The PDK used here is IHP SG13G2 with a modified .lib file: the timing, capacitance and power values were changed, while the .lef, .gds and wire RC files are unchanged. All results below are for the modified .lib, and differ from what the original PDK gives.

## src/rtl/ps2_key_event_sequencer_if.sv

```systemverilog
// Bus bundle for ps2_key_event_sequencer: scan-code input, event FIFO output,
// held-key vector, FIFO level and sticky error flags.
interface ps2_key_event_sequencer_if #(
  parameter int FIFO_DEPTH = 4
) ();
  localparam int LW = $clog2(FIFO_DEPTH + 1);

  logic [7:0]    byte_in;
  logic          byte_valid;
  // Handshake: event_valid is high while the FIFO holds an entry and event_* show
  // that head entry; an event transfers in any cycle with event_valid && event_ready.
  logic [7:0]    event_code;
  logic          event_ext;
  logic          event_break;
  logic          event_valid;
  logic          event_ready;
  logic [4:0]    key_state;
  logic [LW-1:0] fifo_level;
  logic          overflow;
  logic          proto_err;
  logic          err_clr;

  modport master (
    input  byte_in, byte_valid, event_ready, err_clr,
    output event_code, event_ext, event_break, event_valid,
           key_state, fifo_level, overflow, proto_err
  );

  modport slave (
    output byte_in, byte_valid, event_ready, err_clr,
    input  event_code, event_ext, event_break, event_valid,
           key_state, fifo_level, overflow, proto_err
  );
endinterface

```

## src/rtl/ps2_key_event_sequencer.sv

```systemverilog
// PS/2 scan-code prefix tracker (E0/F0) feeding a first-word fall-through event FIFO.
// Optional prefix timeout is enabled by defining PS2_SEQ_TIMEOUT_EN.
module ps2_key_event_sequencer #(
  parameter int FIFO_DEPTH     = 4,
  parameter int TIMEOUT_CYCLES = 1_000_000
) (
  input  logic                       clk,
  input  logic                       rst_n,
  ps2_key_event_sequencer_if.master  bus,
  output logic [1:0]                 o_dbg_state
);
  localparam int AW = $clog2(FIFO_DEPTH);
  localparam int LW = $clog2(FIFO_DEPTH + 1);

  if (FIFO_DEPTH < 2 || (FIFO_DEPTH & (FIFO_DEPTH - 1)) != 0 || TIMEOUT_CYCLES < 1) begin : g_bad_param
    $error("ps2_key_event_sequencer: FIFO_DEPTH must be a power of 2 >= 2, TIMEOUT_CYCLES >= 1");
  end

  typedef enum logic [1:0] {S_IDLE, S_EXT, S_BRK, S_EXT_BRK} state_t;

  typedef struct packed {
    logic       ext;
    logic       brk;
    logic [7:0] code;
  } event_t;

  state_t        r_state;
  state_t        w_state_nxt;
  logic          w_is_e0;
  logic          w_is_f0;
  logic          w_is_bad;
  logic          w_final;
  logic          w_tmo_hit;
  event_t        w_event;

  event_t        r_mem [FIFO_DEPTH];
  event_t        r_last;
  event_t        w_head;
  logic [AW-1:0] r_wr_ptr;
  logic [AW-1:0] r_rd_ptr;
  logic [LW-1:0] r_level;
  logic          w_empty;
  logic          w_full;
  logic          w_pop;
  logic          w_push;
  logic          w_drop;

  logic [4:0]    r_key;
  logic [4:0]    w_key_hit;
  logic          r_ovf;
  logic          r_perr;

  assign w_is_e0  = (bus.byte_in == 8'hE0);
  assign w_is_f0  = (bus.byte_in == 8'hF0);
  assign w_is_bad = (bus.byte_in == 8'h00) || (bus.byte_in == 8'hFF);
  assign w_final  = bus.byte_valid && !w_is_e0 && !w_is_f0 && !w_is_bad;

  assign w_event.ext  = (r_state == S_EXT) || (r_state == S_EXT_BRK);
  assign w_event.brk  = (r_state == S_BRK) || (r_state == S_EXT_BRK);
  assign w_event.code = bus.byte_in;

  always_ff @(posedge clk or negedge rst_n) begin
    if (!rst_n) r_state <= S_IDLE;
    else        r_state <= w_state_nxt;
  end

  always_comb begin
    w_state_nxt = r_state;
    if (bus.byte_valid) begin
      if (w_is_e0) begin
        w_state_nxt = S_EXT;
      end else if (w_is_f0) begin
        case (r_state)
          S_IDLE:  w_state_nxt = S_BRK;
          S_EXT:   w_state_nxt = S_EXT_BRK;
          default: w_state_nxt = r_state;
        endcase
      end else begin
        w_state_nxt = S_IDLE;
      end
    end else if (w_tmo_hit) begin
      w_state_nxt = S_IDLE;
    end
  end

`ifdef PS2_SEQ_TIMEOUT_EN
  localparam int TW = (TIMEOUT_CYCLES > 1) ? $clog2(TIMEOUT_CYCLES) : 1;
  logic [TW-1:0] r_tmo_cnt;

  assign w_tmo_hit = (r_state != S_IDLE) && !bus.byte_valid &&
                     (r_tmo_cnt == TW'(TIMEOUT_CYCLES - 1));

  always_ff @(posedge clk or negedge rst_n) begin
    if (!rst_n)
      r_tmo_cnt <= '0;
    else if (r_state == S_IDLE || bus.byte_valid || w_tmo_hit)
      r_tmo_cnt <= '0;
    else
      r_tmo_cnt <= r_tmo_cnt + 1'b1;
  end
`else
  assign w_tmo_hit = 1'b0;
`endif

  // A full FIFO still accepts a push when the head leaves in the same cycle.
  assign w_empty = (r_level == '0);
  assign w_full  = (r_level == LW'(FIFO_DEPTH));
  assign w_pop   = !w_empty && bus.event_ready;
  assign w_push  = w_final && (!w_full || w_pop);
  assign w_drop  = w_final && w_full && !w_pop;

  always_ff @(posedge clk) begin
    if (w_push) r_mem[r_wr_ptr] <= w_event;
  end

  always_ff @(posedge clk or negedge rst_n) begin
    if (!rst_n) begin
      r_wr_ptr <= '0;
      r_rd_ptr <= '0;
      r_level  <= '0;
      r_last   <= '0;
    end else begin
      if (w_push) r_wr_ptr <= r_wr_ptr + 1'b1;
      if (w_pop) begin
        r_rd_ptr <= r_rd_ptr + 1'b1;
        r_last   <= r_mem[r_rd_ptr];
      end
      case ({w_push, w_pop})
        2'b10:   r_level <= r_level + 1'b1;
        2'b01:   r_level <= r_level - 1'b1;
        default: r_level <= r_level;
      endcase
    end
  end

  // Once drained, the outputs keep showing the most recently consumed event.
  assign w_head = w_empty ? r_last : r_mem[r_rd_ptr];

  always_comb begin
    w_key_hit = '0;
    if (w_final) begin
      case ({w_event.ext, bus.byte_in})
        9'h175:  w_key_hit = 5'b00001;
        9'h172:  w_key_hit = 5'b00010;
        9'h16B:  w_key_hit = 5'b00100;
        9'h174:  w_key_hit = 5'b01000;
        9'h029:  w_key_hit = 5'b10000;
        default: w_key_hit = '0;
      endcase
    end
  end

  always_ff @(posedge clk or negedge rst_n) begin
    if (!rst_n) begin
      r_key  <= '0;
      r_ovf  <= 1'b0;
      r_perr <= 1'b0;
    end else begin
      r_key <= w_event.brk ? (r_key & ~w_key_hit) : (r_key | w_key_hit);
      if (w_drop)           r_ovf <= 1'b1;
      else if (bus.err_clr) r_ovf <= 1'b0;
      if (bus.byte_valid && w_is_bad) r_perr <= 1'b1;
      else if (bus.err_clr)           r_perr <= 1'b0;
    end
  end

  assign bus.event_code  = w_head.code;
  assign bus.event_ext   = w_head.ext;
  assign bus.event_break = w_head.brk;
  assign bus.event_valid = !w_empty;
  assign bus.key_state   = r_key;
  assign bus.fifo_level  = r_level;
  assign bus.overflow    = r_ovf;
  assign bus.proto_err   = r_perr;
  assign o_dbg_state     = r_state;
endmodule

```

## src/flat_wrapper.sv

```systemverilog
// flat-port wrapper written by rule: the top's interface ports become plain ports
module ps2_key_event_sequencer_flat 
#(
  parameter int FIFO_DEPTH     = 4,
  parameter int TIMEOUT_CYCLES = 1_000_000
)
  (clk, rst_n, o_dbg_state, bus_byte_in, bus_byte_valid, bus_event_ready, bus_err_clr, bus_event_code, bus_event_ext, bus_event_break, bus_event_valid, bus_key_state, bus_fifo_level, bus_overflow, bus_proto_err);
  ps2_key_event_sequencer_if #(.FIFO_DEPTH(FIFO_DEPTH)) bus_i ();
  input  logic clk;
  input  logic rst_n;
  output logic [1:0] o_dbg_state;
  input wire logic [$bits(bus_i.byte_in)-1:0] bus_byte_in;
  input wire logic [$bits(bus_i.byte_valid)-1:0] bus_byte_valid;
  input wire logic [$bits(bus_i.event_ready)-1:0] bus_event_ready;
  input wire logic [$bits(bus_i.err_clr)-1:0] bus_err_clr;
  output wire logic [$bits(bus_i.event_code)-1:0] bus_event_code;
  output wire logic [$bits(bus_i.event_ext)-1:0] bus_event_ext;
  output wire logic [$bits(bus_i.event_break)-1:0] bus_event_break;
  output wire logic [$bits(bus_i.event_valid)-1:0] bus_event_valid;
  output wire logic [$bits(bus_i.key_state)-1:0] bus_key_state;
  output wire logic [$bits(bus_i.fifo_level)-1:0] bus_fifo_level;
  output wire logic [$bits(bus_i.overflow)-1:0] bus_overflow;
  output wire logic [$bits(bus_i.proto_err)-1:0] bus_proto_err;
  assign bus_i.byte_in = bus_byte_in;
  assign bus_i.byte_valid = bus_byte_valid;
  assign bus_i.event_ready = bus_event_ready;
  assign bus_i.err_clr = bus_err_clr;
  assign bus_event_code = bus_i.event_code;
  assign bus_event_ext = bus_i.event_ext;
  assign bus_event_break = bus_i.event_break;
  assign bus_event_valid = bus_i.event_valid;
  assign bus_key_state = bus_i.key_state;
  assign bus_fifo_level = bus_i.fifo_level;
  assign bus_overflow = bus_i.overflow;
  assign bus_proto_err = bus_i.proto_err;
  ps2_key_event_sequencer #(.FIFO_DEPTH(FIFO_DEPTH), .TIMEOUT_CYCLES(TIMEOUT_CYCLES)) u_core (.clk(clk), .rst_n(rst_n), .bus(bus_i), .o_dbg_state(o_dbg_state));
endmodule
```

## config.mk

```make
export PLATFORM = ihp-sg13g2
export DESIGN_NAME = ps2_key_event_sequencer_flat
export DESIGN_NICKNAME = d
export VERILOG_FILES = /design/src/rtl/ps2_key_event_sequencer_if.sv /design/src/rtl/ps2_key_event_sequencer.sv /design/src/flat_wrapper.sv
export SDC_FILE = /design/constraint.sdc
export NUM_CORES = 1
export LEC_CHECK = 0
export BUFFER_PORTS_ARGS = -buffer_cell sg13g2_buf_4
export CORE_MARGIN = 20
export CORE_UTILIZATION = 52
export DETAILED_ROUTE_END_ITERATION = 8
export LIB_FILES = /design/modified/sg13g2_stdcell_typ_1p20V_25C.lib
export PLACE_DENSITY = 0.73
export SYNTH_ARGS = -nofsm -noshare
export SYNTH_HDL_FRONTEND = slang
export SYNTH_SLANG_ARGS = --single-unit
```

## constraint.sdc

```tcl
create_clock -name clk -period 2.09 [get_ports clk]
set_clock_uncertainty 0.1 [all_clocks]
set_input_delay 0.1045 -clock clk [delete_from_list [all_inputs] [get_ports clk]]
set_output_delay 0.1045 -clock clk [all_outputs]
set_load 0.03 [all_outputs]
```

## ihp-sg13g2_excerpts/config.mk

```make
# From ihp-sg13g2/config.mk (excerpt)
# A value set with ?= is a default, which the design's own settings replace.
export DONT_USE_CELLS += \
sg13g2_lgcp_1 \
sg13g2_sighold \
sg13g2_slgcp_1 \
sg13g2_dfrbp_2
export IO_PLACER_V ?= Metal2
export IO_PLACER_H ?= Metal3
export CORE_MARGIN ?= 17.5
export PLACE_DENSITY ?= 0.65
export MIN_ROUTING_LAYER    ?= Metal2
export MAX_ROUTING_LAYER    ?= Metal5
```

## ihp-sg13g2_excerpts/tech.lef

```lef
# From ihp-sg13g2/lef/sg13g2_tech.lef (excerpt)
LAYER Metal2
  TYPE ROUTING ;
  DIRECTION VERTICAL ;
  PITCH 0.48 ;
  WIDTH 0.20 ;
END Metal2
LAYER Metal3
  TYPE ROUTING ;
  DIRECTION HORIZONTAL ;
  PITCH 0.42 ;
  WIDTH 0.20 ;
END Metal3
LAYER Metal4
  TYPE ROUTING ;
  DIRECTION VERTICAL ;
  PITCH 0.48 ;
  WIDTH 0.20 ;
END Metal4
LAYER Metal5
  TYPE ROUTING ;
  DIRECTION HORIZONTAL ;
  PITCH 0.42 ;
  WIDTH 0.20 ;
END Metal5
# From ihp-sg13g2/lef/sg13g2_stdcell.lef (excerpt)
SITE CoreSite
  CLASS CORE ;
  SIZE 0.48 BY 3.78 ;
END CoreSite
```

## ihp-sg13g2_excerpts/setRC.tcl

```tcl
# From ihp-sg13g2/setRC.tcl (excerpt)
# Resistance in kohm and capacitance in pF, per um of wire. Final timing uses extracted values instead.
set_layer_rc -layer Metal2 -resistance 2.53519E-03 -capacitance 1.69121E-04
set_layer_rc -layer Metal3 -resistance 1.54329E-03 -capacitance 1.82832E-04
set_layer_rc -layer Metal4 -resistance 6.31424E-04 -capacitance 1.66454E-04
set_layer_rc -layer Metal5 -resistance 6.84051E-04 -capacitance 8.57431E-05
set_wire_rc -signal -resistance 2.07259E-03 -capacitance 1.73072E-04
set_wire_rc -clock -resistance 2.48603E-03 -capacitance 1.44812E-04
```

## ihp-sg13g2_excerpts/modified/cells.lib

```liberty
/* Modified .lib (not the original IHP SG13G2 values) */
/* An excerpt, not the whole library; the values are the modified ones that the flow read. Cells:
   for some kinds of gate, the type with the most instances after synthesis. It also covers part of
   the worst setup path after layout. Delay tables are given for some arcs of that path, cut to the
   rows and columns near its slews and loads. Where several tables fit an arc's edges, the slowest
   sets its delay; tables that set no delay on this path are left out. The other tables are samples,
   cut to their first index points. Other cells, attributes and tables are omitted. */
/* /design/modified/sg13g2_stdcell_typ_1p20V_25C.lib (modified) */
library (sg13g2_stdcell_typ_1p20V_25C) {
  delay_model : table_lookup;
  capacitive_load_unit (1,pf);
  leakage_power_unit : "1pW";
  time_unit : "1ns";
  voltage_unit : "1V";
  input_threshold_pct_fall : 50;
  input_threshold_pct_rise : 50;
  nom_voltage : 1.2;
  output_threshold_pct_fall : 50;
  output_threshold_pct_rise : 50;
  slew_lower_threshold_pct_fall : 20;
  slew_lower_threshold_pct_rise : 20;
  slew_upper_threshold_pct_fall : 80;
  slew_upper_threshold_pct_rise : 80;
  power_lut_template (POWER_7x7ds1) {
    variable_1 : input_transition_time;
    variable_2 : total_output_net_capacitance;
  }
  lu_table_template (TIMING_DELAY_7x7ds1) {
    variable_1 : input_net_transition;
    variable_2 : total_output_net_capacitance;
  }
  power_lut_template (passive_POWER_7x1ds1) {
    variable_1 : input_transition_time;
  }
  cell (sg13g2_a221oi_1) {
    area : 14.5152;
    cell_leakage_power : 123.128;
    pin (Y) {
      direction : "output";
      function : "!((A1*A2)+(B1*B2)+C1)";
      max_capacitance : 0.3;
      timing () {
        related_pin : "A1";
        timing_sense : negative_unate;
        timing_type : combinational;
        cell_rise (TIMING_DELAY_7x7ds1) {
          index_1 ("0.0186, 0.0966, 0.174");
          index_2 ("0.001, 0.0234");
          values ( \
            "0.107858, 0.310424", \
            "0.136488, 0.341178", \
            "0.156359, 0.364361" \
          );
        }
      }
    }
    pin (A1) {
      direction : "input";
      capacitance : 0.00302588;
    }
    pin (A2) {
      direction : "input";
      capacitance : 0.00306252;
    }
    pin (B1) {
      direction : "input";
      capacitance : 0.00298302;
    }
    pin (B2) {
      direction : "input";
      capacitance : 0.003081;
    }
    pin (C1) {
      direction : "input";
      capacitance : 0.00291302;
    }
  }
  cell (sg13g2_and2_1) {
    area : 9.072;
    cell_leakage_power : 104.584;
    pin (X) {
      direction : "output";
      function : "(A*B)";
      max_capacitance : 0.3;
      timing () {
        related_pin : "A";
        timing_sense : positive_unate;
        timing_type : combinational;
        cell_rise (TIMING_DELAY_7x7ds1) {
          index_1 ("0.0186, 0.0966");
          index_2 ("0.001, 0.0234");
          values ( \
            "0.0954684, 0.194518", \
            "0.141822, 0.242273" \
          );
        }
      }
    }
    pin (A) {
      direction : "input";
      capacitance : 0.00310192;
    }
    pin (B) {
      direction : "input";
      capacitance : 0.00309407;
    }
  }
  cell (sg13g2_buf_1) {
    area : 7.2576;
    pin (X) {
      direction : "output";
      function : "A";
      max_capacitance : 0.3;
      timing () {
        related_pin : "A";
        timing_sense : positive_unate;
        timing_type : combinational;
        cell_rise (TIMING_DELAY_7x7ds1) {
          index_1 ("0.0186, 0.0966, 0.174, 0.3294");
          index_2 ("0.001, 0.0234, 0.039");
          values ( \
            "0.0606351, 0.140684, 0.193847", \
            "0.101229, 0.182058, 0.235307", \
            "0.126621, 0.20835, 0.261498", \
            "0.162148, 0.247299, 0.300347" \
          );
        }
      }
    }
    pin (A) {
      direction : "input";
      capacitance : 0.0024671;
    }
  }
  cell (sg13g2_buf_2) {
    area : 9.072;
    cell_leakage_power : 110.742;
    pin (X) {
      direction : "output";
      function : "A";
      max_capacitance : 0.6;
      internal_power () {
        related_pin : "A";
        rise_power (POWER_7x7ds1) {
          index_1 ("0.0186, 0.0966, 0.174");
          index_2 ("0.001, 0.0468, 0.078");
          values ( \
            "0.0111706, 0.0123042, 0.0123226", \
            "0.0108661, 0.0117121, 0.0119916", \
            "0.0109529, 0.0114129, 0.01153" \
          );
        }
      }
    }
    pin (A) {
      direction : "input";
      capacitance : 0.00285499;
    }
  }
  cell (sg13g2_dfrbpq_1) {
    area : 48.9888;
    cell_leakage_power : 336.941;
    pin (Q) {
      direction : "output";
      function : "IQ";
      max_capacitance : 0.3;
    }
    pin (CLK) {
      direction : "input";
      capacitance : 0.0026312;
      internal_power () {
        rise_power (passive_POWER_7x1ds1) {
          index_1 ("0.0186, 0.0966, 0.174");
          values ( \
            "0.0121515, 0.0117266, 0.0117556" \
          );
        }
      }
    }
    pin (D) {
      direction : "input";
      capacitance : 0.00134864;
    }
    pin (RESET_B) {
      direction : "input";
      capacitance : 0.00483233;
    }
    ff (IQ,IQN) {
      clear : "RESET_B'";
      clocked_on : "CLK";
      next_state : "D";
    }
  }
  cell (sg13g2_dfrbpq_2) {
    area : 50.8032;
    pin (Q) {
      direction : "output";
      function : "IQ";
      max_capacitance : 0.6;
      timing () {
        related_pin : "CLK";
        timing_sense : non_unate;
        timing_type : rising_edge;
        cell_fall (TIMING_DELAY_7x7ds1) {
          index_1 ("0.0186, 0.0966");
          index_2 ("0.001, 0.0468");
          values ( \
            "0.27021, 0.371254", \
            "0.331084, 0.432012" \
          );
        }
      }
    }
    pin (CLK) {
      direction : "input";
      capacitance : 0.00264011;
    }
    pin (D) {
      direction : "input";
      capacitance : 0.00135212;
    }
    pin (RESET_B) {
      direction : "input";
      capacitance : 0.00487418;
    }
    ff (IQ,IQN) {
      clear : "RESET_B'";
      clocked_on : "CLK";
      next_state : "D";
    }
  }
  cell (sg13g2_inv_1) {
    area : 5.4432;
    cell_leakage_power : 56.0728;
    pin (Y) {
      direction : "output";
      function : "!(A)";
      max_capacitance : 0.3;
    }
    pin (A) {
      direction : "input";
      capacitance : 0.0026954;
    }
  }
  cell (sg13g2_inv_2) {
    area : 7.2576;
    pin (Y) {
      direction : "output";
      function : "!(A)";
      max_capacitance : 0.6;
      timing () {
        related_pin : "A";
        timing_sense : negative_unate;
        timing_type : combinational;
        cell_fall (TIMING_DELAY_7x7ds1) {
          index_1 ("0.0186, 0.0966");
          index_2 ("0.001, 0.0468, 0.078");
          values ( \
            "0.0218015, 0.0903003, 0.133757", \
            "0.0431148, 0.147734, 0.19535" \
          );
        }
      }
    }
    pin (A) {
      direction : "input";
      capacitance : 0.00533439;
    }
  }
  cell (sg13g2_mux2_1) {
    area : 18.144;
    cell_leakage_power : 150.267;
    pin (X) {
      direction : "output";
      function : "(!S*A0)+(S*A1)";
      max_capacitance : 0.3;
      timing () {
        related_pin : "S";
        timing_sense : negative_unate;
        timing_type : combinational;
        when : "(A0 * !A1)";
        cell_fall (TIMING_DELAY_7x7ds1) {
          index_1 ("0.0186, 0.0966, 0.174");
          index_2 ("0.001, 0.0234");
          values ( \
            "0.252265, 0.372525", \
            "0.313025, 0.433155", \
            "0.351744, 0.471658" \
          );
        }
      }
      internal_power () {
        related_pin : "S";
        rise_power (POWER_7x7ds1) {
          index_1 ("0.0186, 0.0966, 0.174");
          index_2 ("0.001, 0.0234");
          values ( \
            "0.00789679, 0.00822791", \
            "0.00781732, 0.00813166", \
            "0.00779018, 0.00804292" \
          );
        }
      }
    }
    pin (A0) {
      direction : "input";
      capacitance : 0.00305861;
    }
    pin (A1) {
      direction : "input";
      capacitance : 0.00317307;
    }
    pin (S) {
      direction : "input";
      capacitance : 0.00555534;
    }
  }
  cell (sg13g2_nand2_1) {
    area : 7.2576;
    cell_leakage_power : 38.1854;
    pin (Y) {
      direction : "output";
      function : "!(A*B)";
      max_capacitance : 0.3;
    }
    pin (A) {
      direction : "input";
      capacitance : 0.00352083;
    }
    pin (B) {
      direction : "input";
      capacitance : 0.00363331;
    }
  }
  cell (sg13g2_nand2_2) {
    area : 10.8864;
    pin (Y) {
      direction : "output";
      function : "!(A*B)";
      max_capacitance : 0.6;
      timing () {
        related_pin : "B";
        timing_sense : negative_unate;
        timing_type : combinational;
        cell_rise (TIMING_DELAY_7x7ds1) {
          index_1 ("0.0186, 0.0966");
          index_2 ("0.001, 0.0468");
          values ( \
            "0.0354423, 0.130068", \
            "0.0702327, 0.192246" \
          );
        }
      }
    }
    pin (A) {
      direction : "input";
      capacitance : 0.00682178;
    }
    pin (B) {
      direction : "input";
      capacitance : 0.00697002;
    }
  }
  cell (sg13g2_nor3_1) {
    area : 9.072;
    cell_leakage_power : 66.5589;
    pin (Y) {
      direction : "output";
      function : "!(A+B+C)";
      max_capacitance : 0.3;
    }
    pin (A) {
      direction : "input";
      capacitance : 0.00325186;
    }
    pin (B) {
      direction : "input";
      capacitance : 0.00326404;
    }
    pin (C) {
      direction : "input";
      capacitance : 0.00313066;
    }
  }
  cell (sg13g2_nor3_2) {
    area : 16.3296;
    pin (Y) {
      direction : "output";
      function : "!(A+B+C)";
      max_capacitance : 0.6;
      timing () {
        related_pin : "A";
        timing_sense : negative_unate;
        timing_type : combinational;
        cell_rise (TIMING_DELAY_7x7ds1) {
          index_1 ("0.0186, 0.0966");
          index_2 ("0.001, 0.0468");
          values ( \
            "0.120789, 0.474907", \
            "0.16416, 0.522237" \
          );
        }
      }
    }
    pin (A) {
      direction : "input";
      capacitance : 0.00622047;
    }
    pin (B) {
      direction : "input";
      capacitance : 0.00621194;
    }
    pin (C) {
      direction : "input";
      capacitance : 0.0060176;
    }
  }
  cell (sg13g2_o21ai_1) {
    area : 9.072;
    cell_leakage_power : 86.1152;
    pin (Y) {
      direction : "output";
      function : "!((A1+A2)*B1)";
      max_capacitance : 0.3;
      timing () {
        related_pin : "A1";
        timing_sense : negative_unate;
        timing_type : combinational;
        cell_rise (TIMING_DELAY_7x7ds1) {
          index_1 ("0.0186, 0.0966");
          index_2 ("0.001, 0.0234");
          values ( \
            "0.120315, 0.402529", \
            "0.171627, 0.460858" \
          );
        }
      }
    }
    pin (A1) {
      direction : "input";
      capacitance : 0.0030344;
    }
    pin (A2) {
      direction : "input";
      capacitance : 0.00300654;
    }
    pin (B1) {
      direction : "input";
      capacitance : 0.00288867;
    }
  }
  cell (sg13g2_or4_1) {
    area : 14.5152;
    cell_leakage_power : 86.8763;
    pin (X) {
      direction : "output";
      function : "(A+B+C+D)";
      max_capacitance : 0.3;
      timing () {
        related_pin : "A";
        timing_sense : positive_unate;
        timing_type : combinational;
        cell_rise (TIMING_DELAY_7x7ds1) {
          index_1 ("0.0186, 0.0966");
          index_2 ("0.001, 0.0234, 0.039");
          values ( \
            "0.115511, 0.234597, 0.310153", \
            "0.189177, 0.308002, 0.383584" \
          );
        }
      }
    }
    pin (A) {
      direction : "input";
      capacitance : 0.00269136;
    }
    pin (B) {
      direction : "input";
      capacitance : 0.00259704;
    }
    pin (C) {
      direction : "input";
      capacitance : 0.00256297;
    }
    pin (D) {
      direction : "input";
      capacitance : 0.00247758;
    }
  }
  cell (sg13g2_tiehi) {
    area : 7.2576;
    cell_leakage_power : 34.8397;
    pin (L_HI) {
      direction : "output";
      function : "1";
    }
  }
  cell (sg13g2_xnor2_1) {
    area : 14.5152;
    cell_leakage_power : 183.081;
    pin (Y) {
      direction : "output";
      function : "!(A^B)";
      max_capacitance : 0.3;
      timing () {
        related_pin : "A";
        timing_sense : non_unate;
        timing_type : combinational;
        cell_rise (TIMING_DELAY_7x7ds1) {
          index_1 ("0.0186, 0.0966, 0.174");
          index_2 ("0.001, 0.0234, 0.039");
          values ( \
            "0.0522203, 0.178958, 0.265293", \
            "0.0786603, 0.20984, 0.296524", \
            "0.0950853, 0.236512, 0.323945" \
          );
        }
      }
    }
    pin (A) {
      direction : "input";
      capacitance : 0.00455365;
    }
    pin (B) {
      direction : "input";
      capacitance : 0.00412153;
    }
  }
}
```

# results with the modified .lib
# Word-level counts from Yosys, hierarchy flattened
# Memories as Yosys holds them, arrays and structs flattened.
# Cells that the tools add are included.
[totals] regBits=26 mem_bits_rw=40 input_bits=13 out_inout_bits=23 memories=1
[mem_list] name="u_core.r_mem" depth=4 word_bits=10 read_ports=1 rd_ports_with_merged_regs=0 wr=1 line_no="ps2_key_event_sequencer.sv:36" text="event_t r_mem [FIFO_DEPTH];"
[op_classes] n_addsub=4 eq_ne=15 muxes=14 n_bitwise=3 reduce_logical=25
[op_table] cell="$eq A9 B9 Y1 const B" count=4
[op_table] cell="$pmux W5 S5" count=1
[op_table] cell="$eq A8 B8 Y1 const B" count=3
[op_table] cell="$mux W10" count=1
[op_table] cell="$mux W5" count=2
[op_table] cell="$eq A9 B6 Y1 const B" count=1
[op_table] cell="$logic_and A1 B1 Y1" count=8
[op_table] cell="$logic_not A8 Y1" count=1
[op_table] cell="$eq A2 B2 Y1 const B" count=3
[op_table] cell="$logic_not A1 Y1" count=6
[op_table] cell="$mux W2" count=3
[op_table] cell="$pmux W3 S2" count=1
[op_table] cell="$reduce_bool A2 Y1" count=3
[op_table] cell="$and A5 B5 Y5" count=1
[op_table] cell="$mux W1" count=5
[op_table] cell="$not A5 Y5" count=1
[op_table] cell="$or A5 B5 Y5" count=1
[op_table] cell="$add A2 B1 Y2 const B" count=2
[op_table] cell="$eq A2 B1 Y1 const B" count=2
[op_table] cell="$logic_or A1 B1 Y1" count=4
[op_table] cell="$ne A4 B3 Y1 const B" count=1
[op_table] cell="$pmux W2 S2" count=1
[op_table] cell="$add A3 B1 Y3 const B" count=1
[op_table] cell="$eq A3 B3 Y1 const B" count=1
[op_table] cell="4 further kinds" count=4

# Depth between registers and ports, before layout
[depth] depth_word=9 mapped_depth=8 ltp_nobuf=5

# Least setup slack after synthesis
# No wires, ideal clock.
[synth_timing] kind="input port to flip-flop" startpoint="input port bus_byte_in[5]" endpoint="memory u_core.r_mem[1][8] in the netlist's numbering" setup_ns=0.220 t_arrival_ns=1.990 t_required_ns=1.770 path_slack_ns=-0.220 stages=7 n_path_buf=2 cell_sequence="buf_2 and3_1 nor3_2 o21ai_1 nor3_2 buf_2 mux2_1"
[synth_via] elab_chain_len=8 elab_cells_between_ends=14 classes_between="eq/ne: 3; mux: 2; reduce/logical: 9"
[synth_rtl] item="start: declaration" line_no="flat_wrapper.sv:12" text="input wire logic [$bits(bus_i.byte_in)-1:0] bus_byte_in;"
[synth_rtl] item="$eq A8 B8 Y1" line_no="ps2_key_event_sequencer.sv:53" text="assign w_is_e0 = (bus.byte_in == 8'hE0);"
[synth_rtl] item="$logic_not A1 Y1" line_no="ps2_key_event_sequencer.sv:56" text="assign w_final = bus.byte_valid && !w_is_e0 && !w_is_f0 && !w_is_bad;"
[synth_rtl] item="$logic_and A1 B1 Y1 (2 in series)" line_no="ps2_key_event_sequencer.sv:56"
[synth_rtl] item="$logic_and A1 B1 Y1 *" line_no="ps2_key_event_sequencer.sv:56"
[synth_rtl] item="$logic_and A1 B1 Y1 *" line_no="ps2_key_event_sequencer.sv:109" text="assign w_push = w_final && (!w_full || w_pop);"
[synth_rtl] item="$mux W1 *" line_no="ps2_key_event_sequencer.sv:113" text="if (w_push) r_mem[r_wr_ptr] <= w_event;"
[synth_rtl] item="$mux W1 (not written as such) *" line_no="ps2_key_event_sequencer.sv:113"
[synth_rtl] item="end: declaration" line_no="ps2_key_event_sequencer.sv:36"
# Mark *: on every way between the ends. The rest lies on a longest branch, timed or not.

# Final worst setup path
[layout_timing] startpoint="register u_core.r_level[0] (netlist: u_core.bus.fifo_level[0])" endpoint="register u_core.r_last[0] (netlist name)"
[layout_via] elab_chain_len=3
[layout_rtl] item="start: declaration" line_no="ps2_key_event_sequencer.sv:41" text="logic [LW-1:0] r_level;"
[layout_rtl] item="start signal: assignment" line_no="ps2_key_event_sequencer.sv:129" text="2'b10: r_level <= r_level + 1'b1;"
[layout_rtl] item="start signal: assignment" line_no="ps2_key_event_sequencer.sv:130" text="2'b01: r_level <= r_level - 1'b1;"
[layout_rtl] item="start signal: assignment" line_no="ps2_key_event_sequencer.sv:131" text="default: r_level <= r_level;"
[layout_rtl] item="$logic_not A3 Y1" line_no="ps2_key_event_sequencer.sv:106" text="assign w_empty = (r_level == '0);"
[layout_rtl] item="$logic_not A1 Y1" line_no="ps2_key_event_sequencer.sv:108" text="assign w_pop = !w_empty && bus.event_ready;"
[layout_rtl] item="$logic_and A1 B1 Y1" line_no="ps2_key_event_sequencer.sv:108"
# No other way between the ends.
# A chain may end at the register's enable or synchronous reset.

# Cells and area after synthesis, for the excerpt's cell types
[synth_cells_by_type] lib_cell="dfrbpq_1" count=66 total_area_um2=3233.3
[synth_cells_by_type] lib_cell="mux2_1" count=65 total_area_um2=1179.4
[synth_cells_by_type] lib_cell="inv_1" count=12 total_area_um2=65.3
[synth_cells_by_type] lib_cell="buf_2" count=10 total_area_um2=90.7
[synth_cells_by_type] lib_cell="nor3_1" count=8 total_area_um2=72.6
[synth_cells_by_type] lib_cell="o21ai_1" count=8 total_area_um2=72.6
[synth_cells_by_type] lib_cell="buf_1" count=7 total_area_um2=50.8
[synth_cells_by_type] lib_cell="nand2_1" count=7 total_area_um2=50.8
[synth_cells_by_type] lib_cell="a221oi_1" count=5 total_area_um2=72.6
[synth_cells_by_type] lib_cell="xnor2_1" count=4 total_area_um2=58.1
[synth_cells_by_type] lib_cell="and2_1" count=3 total_area_um2=27.2
[synth_cells_by_type] lib_cell="nor3_2" count=2 total_area_um2=32.7
[synth_cells_by_type] lib_cell="or4_1" count=1 total_area_um2=14.5
[synth_cells_by_type] lib_cell="tiehi" count=1 total_area_um2=7.3
[synth_cells_by_type] lib_cell="other types (15)" count=46 total_area_um2=742.1
[synth_cells_by_type] lib_cell="all cells" count=245 total_area_um2=5769.8

# Cell delays on the worst setup path of the routed design
# Extracted parasitics: loads include the wires, and delays are computed at the effective capacitance, not at the whole load.
[layout_path_start] kind="flip-flop to flip-flop" launch_clock_arrival_ns=0.4271
[layout_path_arcs] lib_cell="dfrbpq_2" pins="CLK -> Q" edge_in_out="rise -> fall" input_wire_delay_ns=0.0000 input_transition_ns=0.0439 load_pF=0.0203 cell_delay_ns=0.3324
[layout_path_arcs] lib_cell="nor3_2" pins="A -> Y" edge_in_out="fall -> rise" input_wire_delay_ns=0.0001 input_transition_ns=0.0706 load_pF=0.0178 cell_delay_ns=0.2804
[layout_path_arcs] lib_cell="buf_1" pins="A -> X" edge_in_out="rise -> rise" input_wire_delay_ns=0.0002 input_transition_ns=0.2564 load_pF=0.0049 cell_delay_ns=0.1599
[layout_path_arcs] lib_cell="buf_1" pins="A -> X" edge_in_out="rise -> rise" input_wire_delay_ns=0.0000 input_transition_ns=0.0464 load_pF=0.0093 cell_delay_ns=0.1048
[layout_path_arcs] lib_cell="buf_1" pins="A -> X" edge_in_out="rise -> rise" input_wire_delay_ns=0.0001 input_transition_ns=0.0573 load_pF=0.0032 cell_delay_ns=0.0889
[layout_path_arcs] lib_cell="buf_1" pins="A -> X" edge_in_out="rise -> rise" input_wire_delay_ns=0.0000 input_transition_ns=0.0301 load_pF=0.0073 cell_delay_ns=0.0893
[layout_path_arcs] lib_cell="inv_2" pins="A -> Y" edge_in_out="rise -> fall" input_wire_delay_ns=0.0001 input_transition_ns=0.0475 load_pF=0.0220 cell_delay_ns=0.0670
[layout_path_arcs] lib_cell="nand2_2" pins="B -> Y" edge_in_out="fall -> rise" input_wire_delay_ns=0.0003 input_transition_ns=0.0551 load_pF=0.0289 cell_delay_ns=0.1169
[layout_path_arcs] lib_cell="buf_8" pins="A -> X" edge_in_out="rise -> rise" input_wire_delay_ns=0.0003 input_transition_ns=0.1077 load_pF=0.0562 cell_delay_ns=0.1449
[layout_path_arcs] lib_cell="mux2_1" pins="S -> X" edge_in_out="rise -> fall" input_wire_delay_ns=0.0004 input_transition_ns=0.0523 load_pF=0.0100 cell_delay_ns=0.3265
[layout_capture] t_arrival_ns=2.1396 t_required_ns=2.1974 path_slack_ns=0.0578

# results with the modified .lib
==> flow_results.xml <==
<?xml version="1.0" encoding="UTF-8"?>
<metrics>
  <group name="run_status">
    <metric name="violations" unit="">fanout limit</metric>
    <metric name="run_status" unit="">finished, violations left</metric>
  </group>
  <group name="timing">
    <metric name="maxSlewHeadroom" unit="">0.793</metric>
    <metric name="max_slew.worst_pin.slew" unit="ps">519</metric>
    <metric name="fmaxAchievable" unit="MHz">492</metric>
    <metric name="finalCritPeriodShare" unit="">0.972</metric>
    <metric name="drv_fanout" unit="">1</metric>
    <metric name="rsz_0062_raised_after_global_routing" unit="">true</metric>
    <metric name="final_period_demand_of_the_worst_path" unit="ps">2030</metric>
    <metric name="hold_vio_cnt_final" unit="">0</metric>
    <metric name="timing.final.setup_violations" unit="">0</metric>
    <metric name="drv_slew" unit="">0</metric>
  </group>
  <group name="yosys">
    <metric name="yosysUniqueCellTypes" unit="">29</metric>
    <metric name="post_synth_instance_area" unit="µm²">5770</metric>
    <metric name="syn_area_per_cell" unit="µm²">23.6</metric>
    <metric name="synth.yosys.warnings" unit="">1</metric>
    <metric name="syn_inst" unit="">245</metric>
    <metric name="predominant_post_synthesis_flop_cell" unit="">sg13g2_dfrbpq_1</metric>
    <metric name="ys_ff_latch" unit="">66</metric>
    <metric name="synth-seq-area-share" unit="">0.560</metric>
  </group>
  <group name="pwr">
    <metric name="comb_power_share" unit="">0.331</metric>
    <metric name="power_frac_seq" unit="">0.473</metric>
    <metric name="netSwitchingPower" unit="mW">1.41</metric>
    <metric name="power_per_cell_area" unit="nW/µm²">789</metric>
    <metric name="finalPower" unit="mW">6.04</metric>
    <metric name="power_leakage" unit="nW">156</metric>
    <metric name="p_clk_frac" unit="">0.196</metric>
    <metric name="maximum_resistive_drop_on_vdd" unit="V">0.00681</metric>
    <metric name="p_int" unit="mW">4.63</metric>
    <metric name="sw_share" unit="">0.233</metric>
  </group>
  <group name="min_path">
    <metric name="worst_hold_startpoint" unit="">bus_byte_in[2]</metric>
    <metric name="timing.hold.worst.class" unit="">primary input to flip-flop</metric>
    <metric name="min_delay_worst_endpoint" unit="">u_core.r_mem[0][2]</metric>
    <metric name="worst_hold_path.num_cells" unit="">3</metric>
  </group>
  <group name="worst_setup_path">
    <metric name="timing_worst_setup_path_type" unit="">flip-flop to flip-flop</metric>
    <metric name="r2r_end" unit="">u_core.r_last[0]</metric>
    <metric name="worstReg2RegStart" unit="">u_core.bus.fifo_level[0]</metric>
    <metric name="timing.reg2reg.setup_slack" unit="ps">60</metric>
    <metric name="required" unit="ps">2200</metric>
    <metric name="crit_fanout" unit="">7</metric>
    <metric name="critical_path.startpoint" unit="">u_core.bus.fifo_level[0]</metric>
    <metric name="end_kind" unit="">flip-flop</metric>
    <metric name="cp.arrival" unit="ps">2140</metric>
    <metric name="rr_worst_depth" unit="">9</metric>
    <metric name="critPathLaunchType" unit="">flip-flop</metric>
  </group>
  <group name="clock_network">
    <metric name="clkTransAtPathRegs" unit="ps">40</metric>
    <metric name="number_of_clock_sinks_seen_by_cts" unit="">66</metric>
    <metric name="tritoncts" unit="">done</metric>
    <metric name="insertion_delay" unit="ps">430</metric>
    <metric name="ctsHtreeMaxLevel" unit="">4</metric>
    <metric name="clock_path_buffers" unit="">2</metric>
    <metric name="cts-buffers-inserted" unit="">17</metric>
    <metric name="clk_root_buffer_cell" unit="">sg13g2_buf_4</metric>
  </group>
  <group name="cells_and_area">
    <metric name="design_area" unit="µm²">7660</metric>
    <metric name="area_of_combinational_cells_with_multiple_inputs" unit="µm²">2340</metric>
    <metric name="area.growth.synth_to_final" unit="%">32.7</metric>
    <metric name="design.final.nets" unit="">395</metric>
    <metric name="ff_latch_area" unit="µm²">3240</metric>
    <metric name="number_of_antenna_cells_inserted" unit="">0</metric>
    <metric name="final.fill_count" unit="">460</metric>
    <metric name="post_route_cells_drive_above_1_share" unit="">0.238</metric>
  </group>
  <group name="route">
    <metric name="vias" unit="">2272</metric>
    <metric name="drc_errors" unit="">0</metric>
    <metric name="via_per_inst" unit="">5.75</metric>
    <metric name="route.metal3.wl" unit="µm">4410</metric>
    <metric name="drt.antenna.violating_nets" unit="">0</metric>
    <metric name="topRoutingLayerUsed" unit="">Metal4</metric>
    <metric name="drt_initial_violations" unit="">78</metric>
    <metric name="detail_route.first_pass.iterations" unit="">4</metric>
    <metric name="wl_per_cell" unit="µm">26.7</metric>
    <metric name="detail_route.wirelength" unit="µm">10600</metric>
    <metric name="wirelength_metal2" unit="µm">5940</metric>
    <metric name="detailroute.wirelength.metal4" unit="µm">205</metric>
  </group>
  <group name="placed_design">
    <metric name="dp.final_hpwl" unit="µm">7650</metric>
    <metric name="dpl_cell_area" unit="µm²">6720</metric>
    <metric name="finalWeightedCongestion" unit="">0.498</metric>
    <metric name="io_buffer_count" unit="">35</metric>
  </group>
  <group name="floorplanning">
    <metric name="num_tap_cells" unit="">0</metric>
    <metric name="floorplan.initialDensity" unit="">0.538</metric>
    <metric name="row_cnt" unit="">27</metric>
    <metric name="fp.dieH" unit="µm">145</metric>
    <metric name="die_x" unit="µm">145</metric>
    <metric name="placeableCoreArea" unit="µm²">10700</metric>
    <metric name="dieArea" unit="µm²">21100</metric>
    <metric name="top_level_i_o_count" unit="">36</metric>
  </group>
  <group name="run">
    <metric name="drv.max_cap_violation_count" unit="">0</metric>
  </group>
  <group name="global_routing">
    <metric name="track_usage" unit="">0.0704</metric>
    <metric name="grt_pass1_wl" unit="µm">16300</metric>
    <metric name="first_global_vias" unit="">2474</metric>
    <metric name="grt_max_degree" unit="">17</metric>
    <metric name="antenna_found_initial" unit="">0</metric>
    <metric name="grt-ovfl-total" unit="">0</metric>
  </group>
</metrics>
worst max path at each step:
stage	end	slack (ps)	cells past startpoint
after floorplan	u_core.r_mem[0][9]	-150	7
after detailed placement	u_core.bus.key_state[4]	-140	7
after global placement	u_core.bus.key_state[4]	-110	7
after global routing	u_core.r_mem[3][0]	-70	7
after CTS	bus_event_code[5]	10	4
final	u_core.r_last[0]	60	9
sequential cells by signal, summed over array words and instances (netlist names):
signal	flops
u_core.bus.fifo_level	3
u_core.r_wr_ptr	2
u_core.bus.proto_err	1
u_core.bus.key_state	5
u_core.bus.overflow	1
u_core.o_dbg_state	2
u_core.r_rd_ptr	2
u_core.r_last	10
u_core.r_mem	40
stage by stage:
| step | utilization | setup WS (ps) | instances | hold slack [ps] | TNS [ps] |
|---|---|---|---|---|---|
| 2_1_floorplan | - | -147 | 284 | 100 | -4910 |
| 3_3_place_gp | 0.627 | -108 | 342 | 223 | -125 |
| 3_5_place_dp | 0.627 | -138 | 342 | 230 | -685 |
| 4_1_cts | 0.699 | 11.1 | 391 | 59.4 | 0 |
| 5_1_grt | 0.714 | -68.7 | 395 | 59.9 | -850 |
| 6_report | 0.714 | 57.8 | 395 | 88.1 | 0 |
power groups by stage:
stage                     Combinational, mW  Clock, mW  Sequential [mW]
after floorplan                        1.17          0             2.84
after global placement                 1.71          0             2.86
after detailed placement               1.73          0             2.87
after CTS                              1.88       1.21             2.85
after global routing                   2.13       1.26             2.90
final                                  2.00       1.18             2.86
Yosys cell counts, drive strengths merged (2+ instances only):
| library cell | number | share of area |
|---|---|---|
| dfrbpq | 66 | 0.56 |
| mux2 | 65 | 0.20 |
| buf | 18 | 0.027 |
| inv | 12 | 0.011 |
| mux4 | 10 | 0.066 |
| nor3 | 10 | 0.018 |
| nor2 | 8 | 0.010 |
| o21ai | 8 | 0.013 |
| nand2 | 7 | 0.0088 |
| a21oi | 5 | 0.0079 |
| a221oi | 5 | 0.013 |
| nand4 | 4 | 0.0075 |
| nor2b | 4 | 0.0063 |
| xnor2 | 4 | 0.010 |
| and2 | 3 | 0.0047 |
| nand3 | 3 | 0.0047 |
| nor4 | 3 | 0.0075 |
| and4 | 2 | 0.0050 |
| nand2b | 2 | 0.0031 |
cell usage in the layout, fill, tap and decap left out, types with 2 or more instances in the layout:
cell                   n
sg13g2_a21oi_1         5
sg13g2_tiehi          40
sg13g2_nor4_1          2
sg13g2_nand2b_1        2
sg13g2_nand3_1         3
sg13g2_and4_1          2
sg13g2_nand2_1         6
sg13g2_o21ai_1         8
sg13g2_buf_4          36
sg13g2_nor2b_1         4
sg13g2_nor2_1          7
sg13g2_buf_1          41
sg13g2_buf_2          20
sg13g2_buf_8          24
sg13g2_dlygate4sd3_1   6
sg13g2_dfrbpq_2        3
sg13g2_mux2_1         65
sg13g2_nor3_1          4
sg13g2_dfrbpq_1       63
sg13g2_a221oi_1        5
sg13g2_xnor2_1         4
sg13g2_mux4_1         10
sg13g2_nor3_2          6
sg13g2_and2_1          3
sg13g2_inv_1          12
sg13g2_nand4_1         4
logic make-up (layout without fill, tap and decap cells):
kind of cell	Yosys count	in the layout	synth area share
multiplexers	75	75	0.270
flip-flops	66	66	0.560
AND/OR/NAND/NOR	50	50	0.0846
buffers and inverters	30	141	0.0384
AO/OA/AOI/OAI	19	19	0.0349
XOR/XNOR	4	4	0.0101
other	1	40	0.00126
layer usage:
layer | vias to the layer above | global-route usage
Metal1 | 1197 | -
Metal2 | 1036 | 0.177
Metal3 | 39 | 0.113
Metal4 | 0 | 0
Metal5 | - | 0
area by class of cell:
type	count	area share
Clock buffer	31	0.0675
Clock inverter	1	0.000711
Inverter	12	0.00877
Multi-Input combinational cell	148	0.306
Sequential cell	66	0.423
Tie cell	40	0.0379
Timing Repair Buffer	97	0.156
critical path, stage by stage, from the launching register on:
cell and delay (ps):
sg13g2_dfrbpq_2 330, sg13g2_nor3_2 280, sg13g2_buf_1 160, sg13g2_buf_1 100, sg13g2_buf_1 90, sg13g2_buf_1 90
sg13g2_inv_2 70, sg13g2_nand2_2 120, sg13g2_buf_8 140, sg13g2_mux2_1 330
what timing repair did:
action,in CTS,in global routing
pin swaps,1,3
resized for setup,10,18
hold endpoints to repair,8,0
hold buffers,6,0
setup buffers,11,4
endpoints found under the setup margin,32,61
Power figures use the tool's default switching activity.
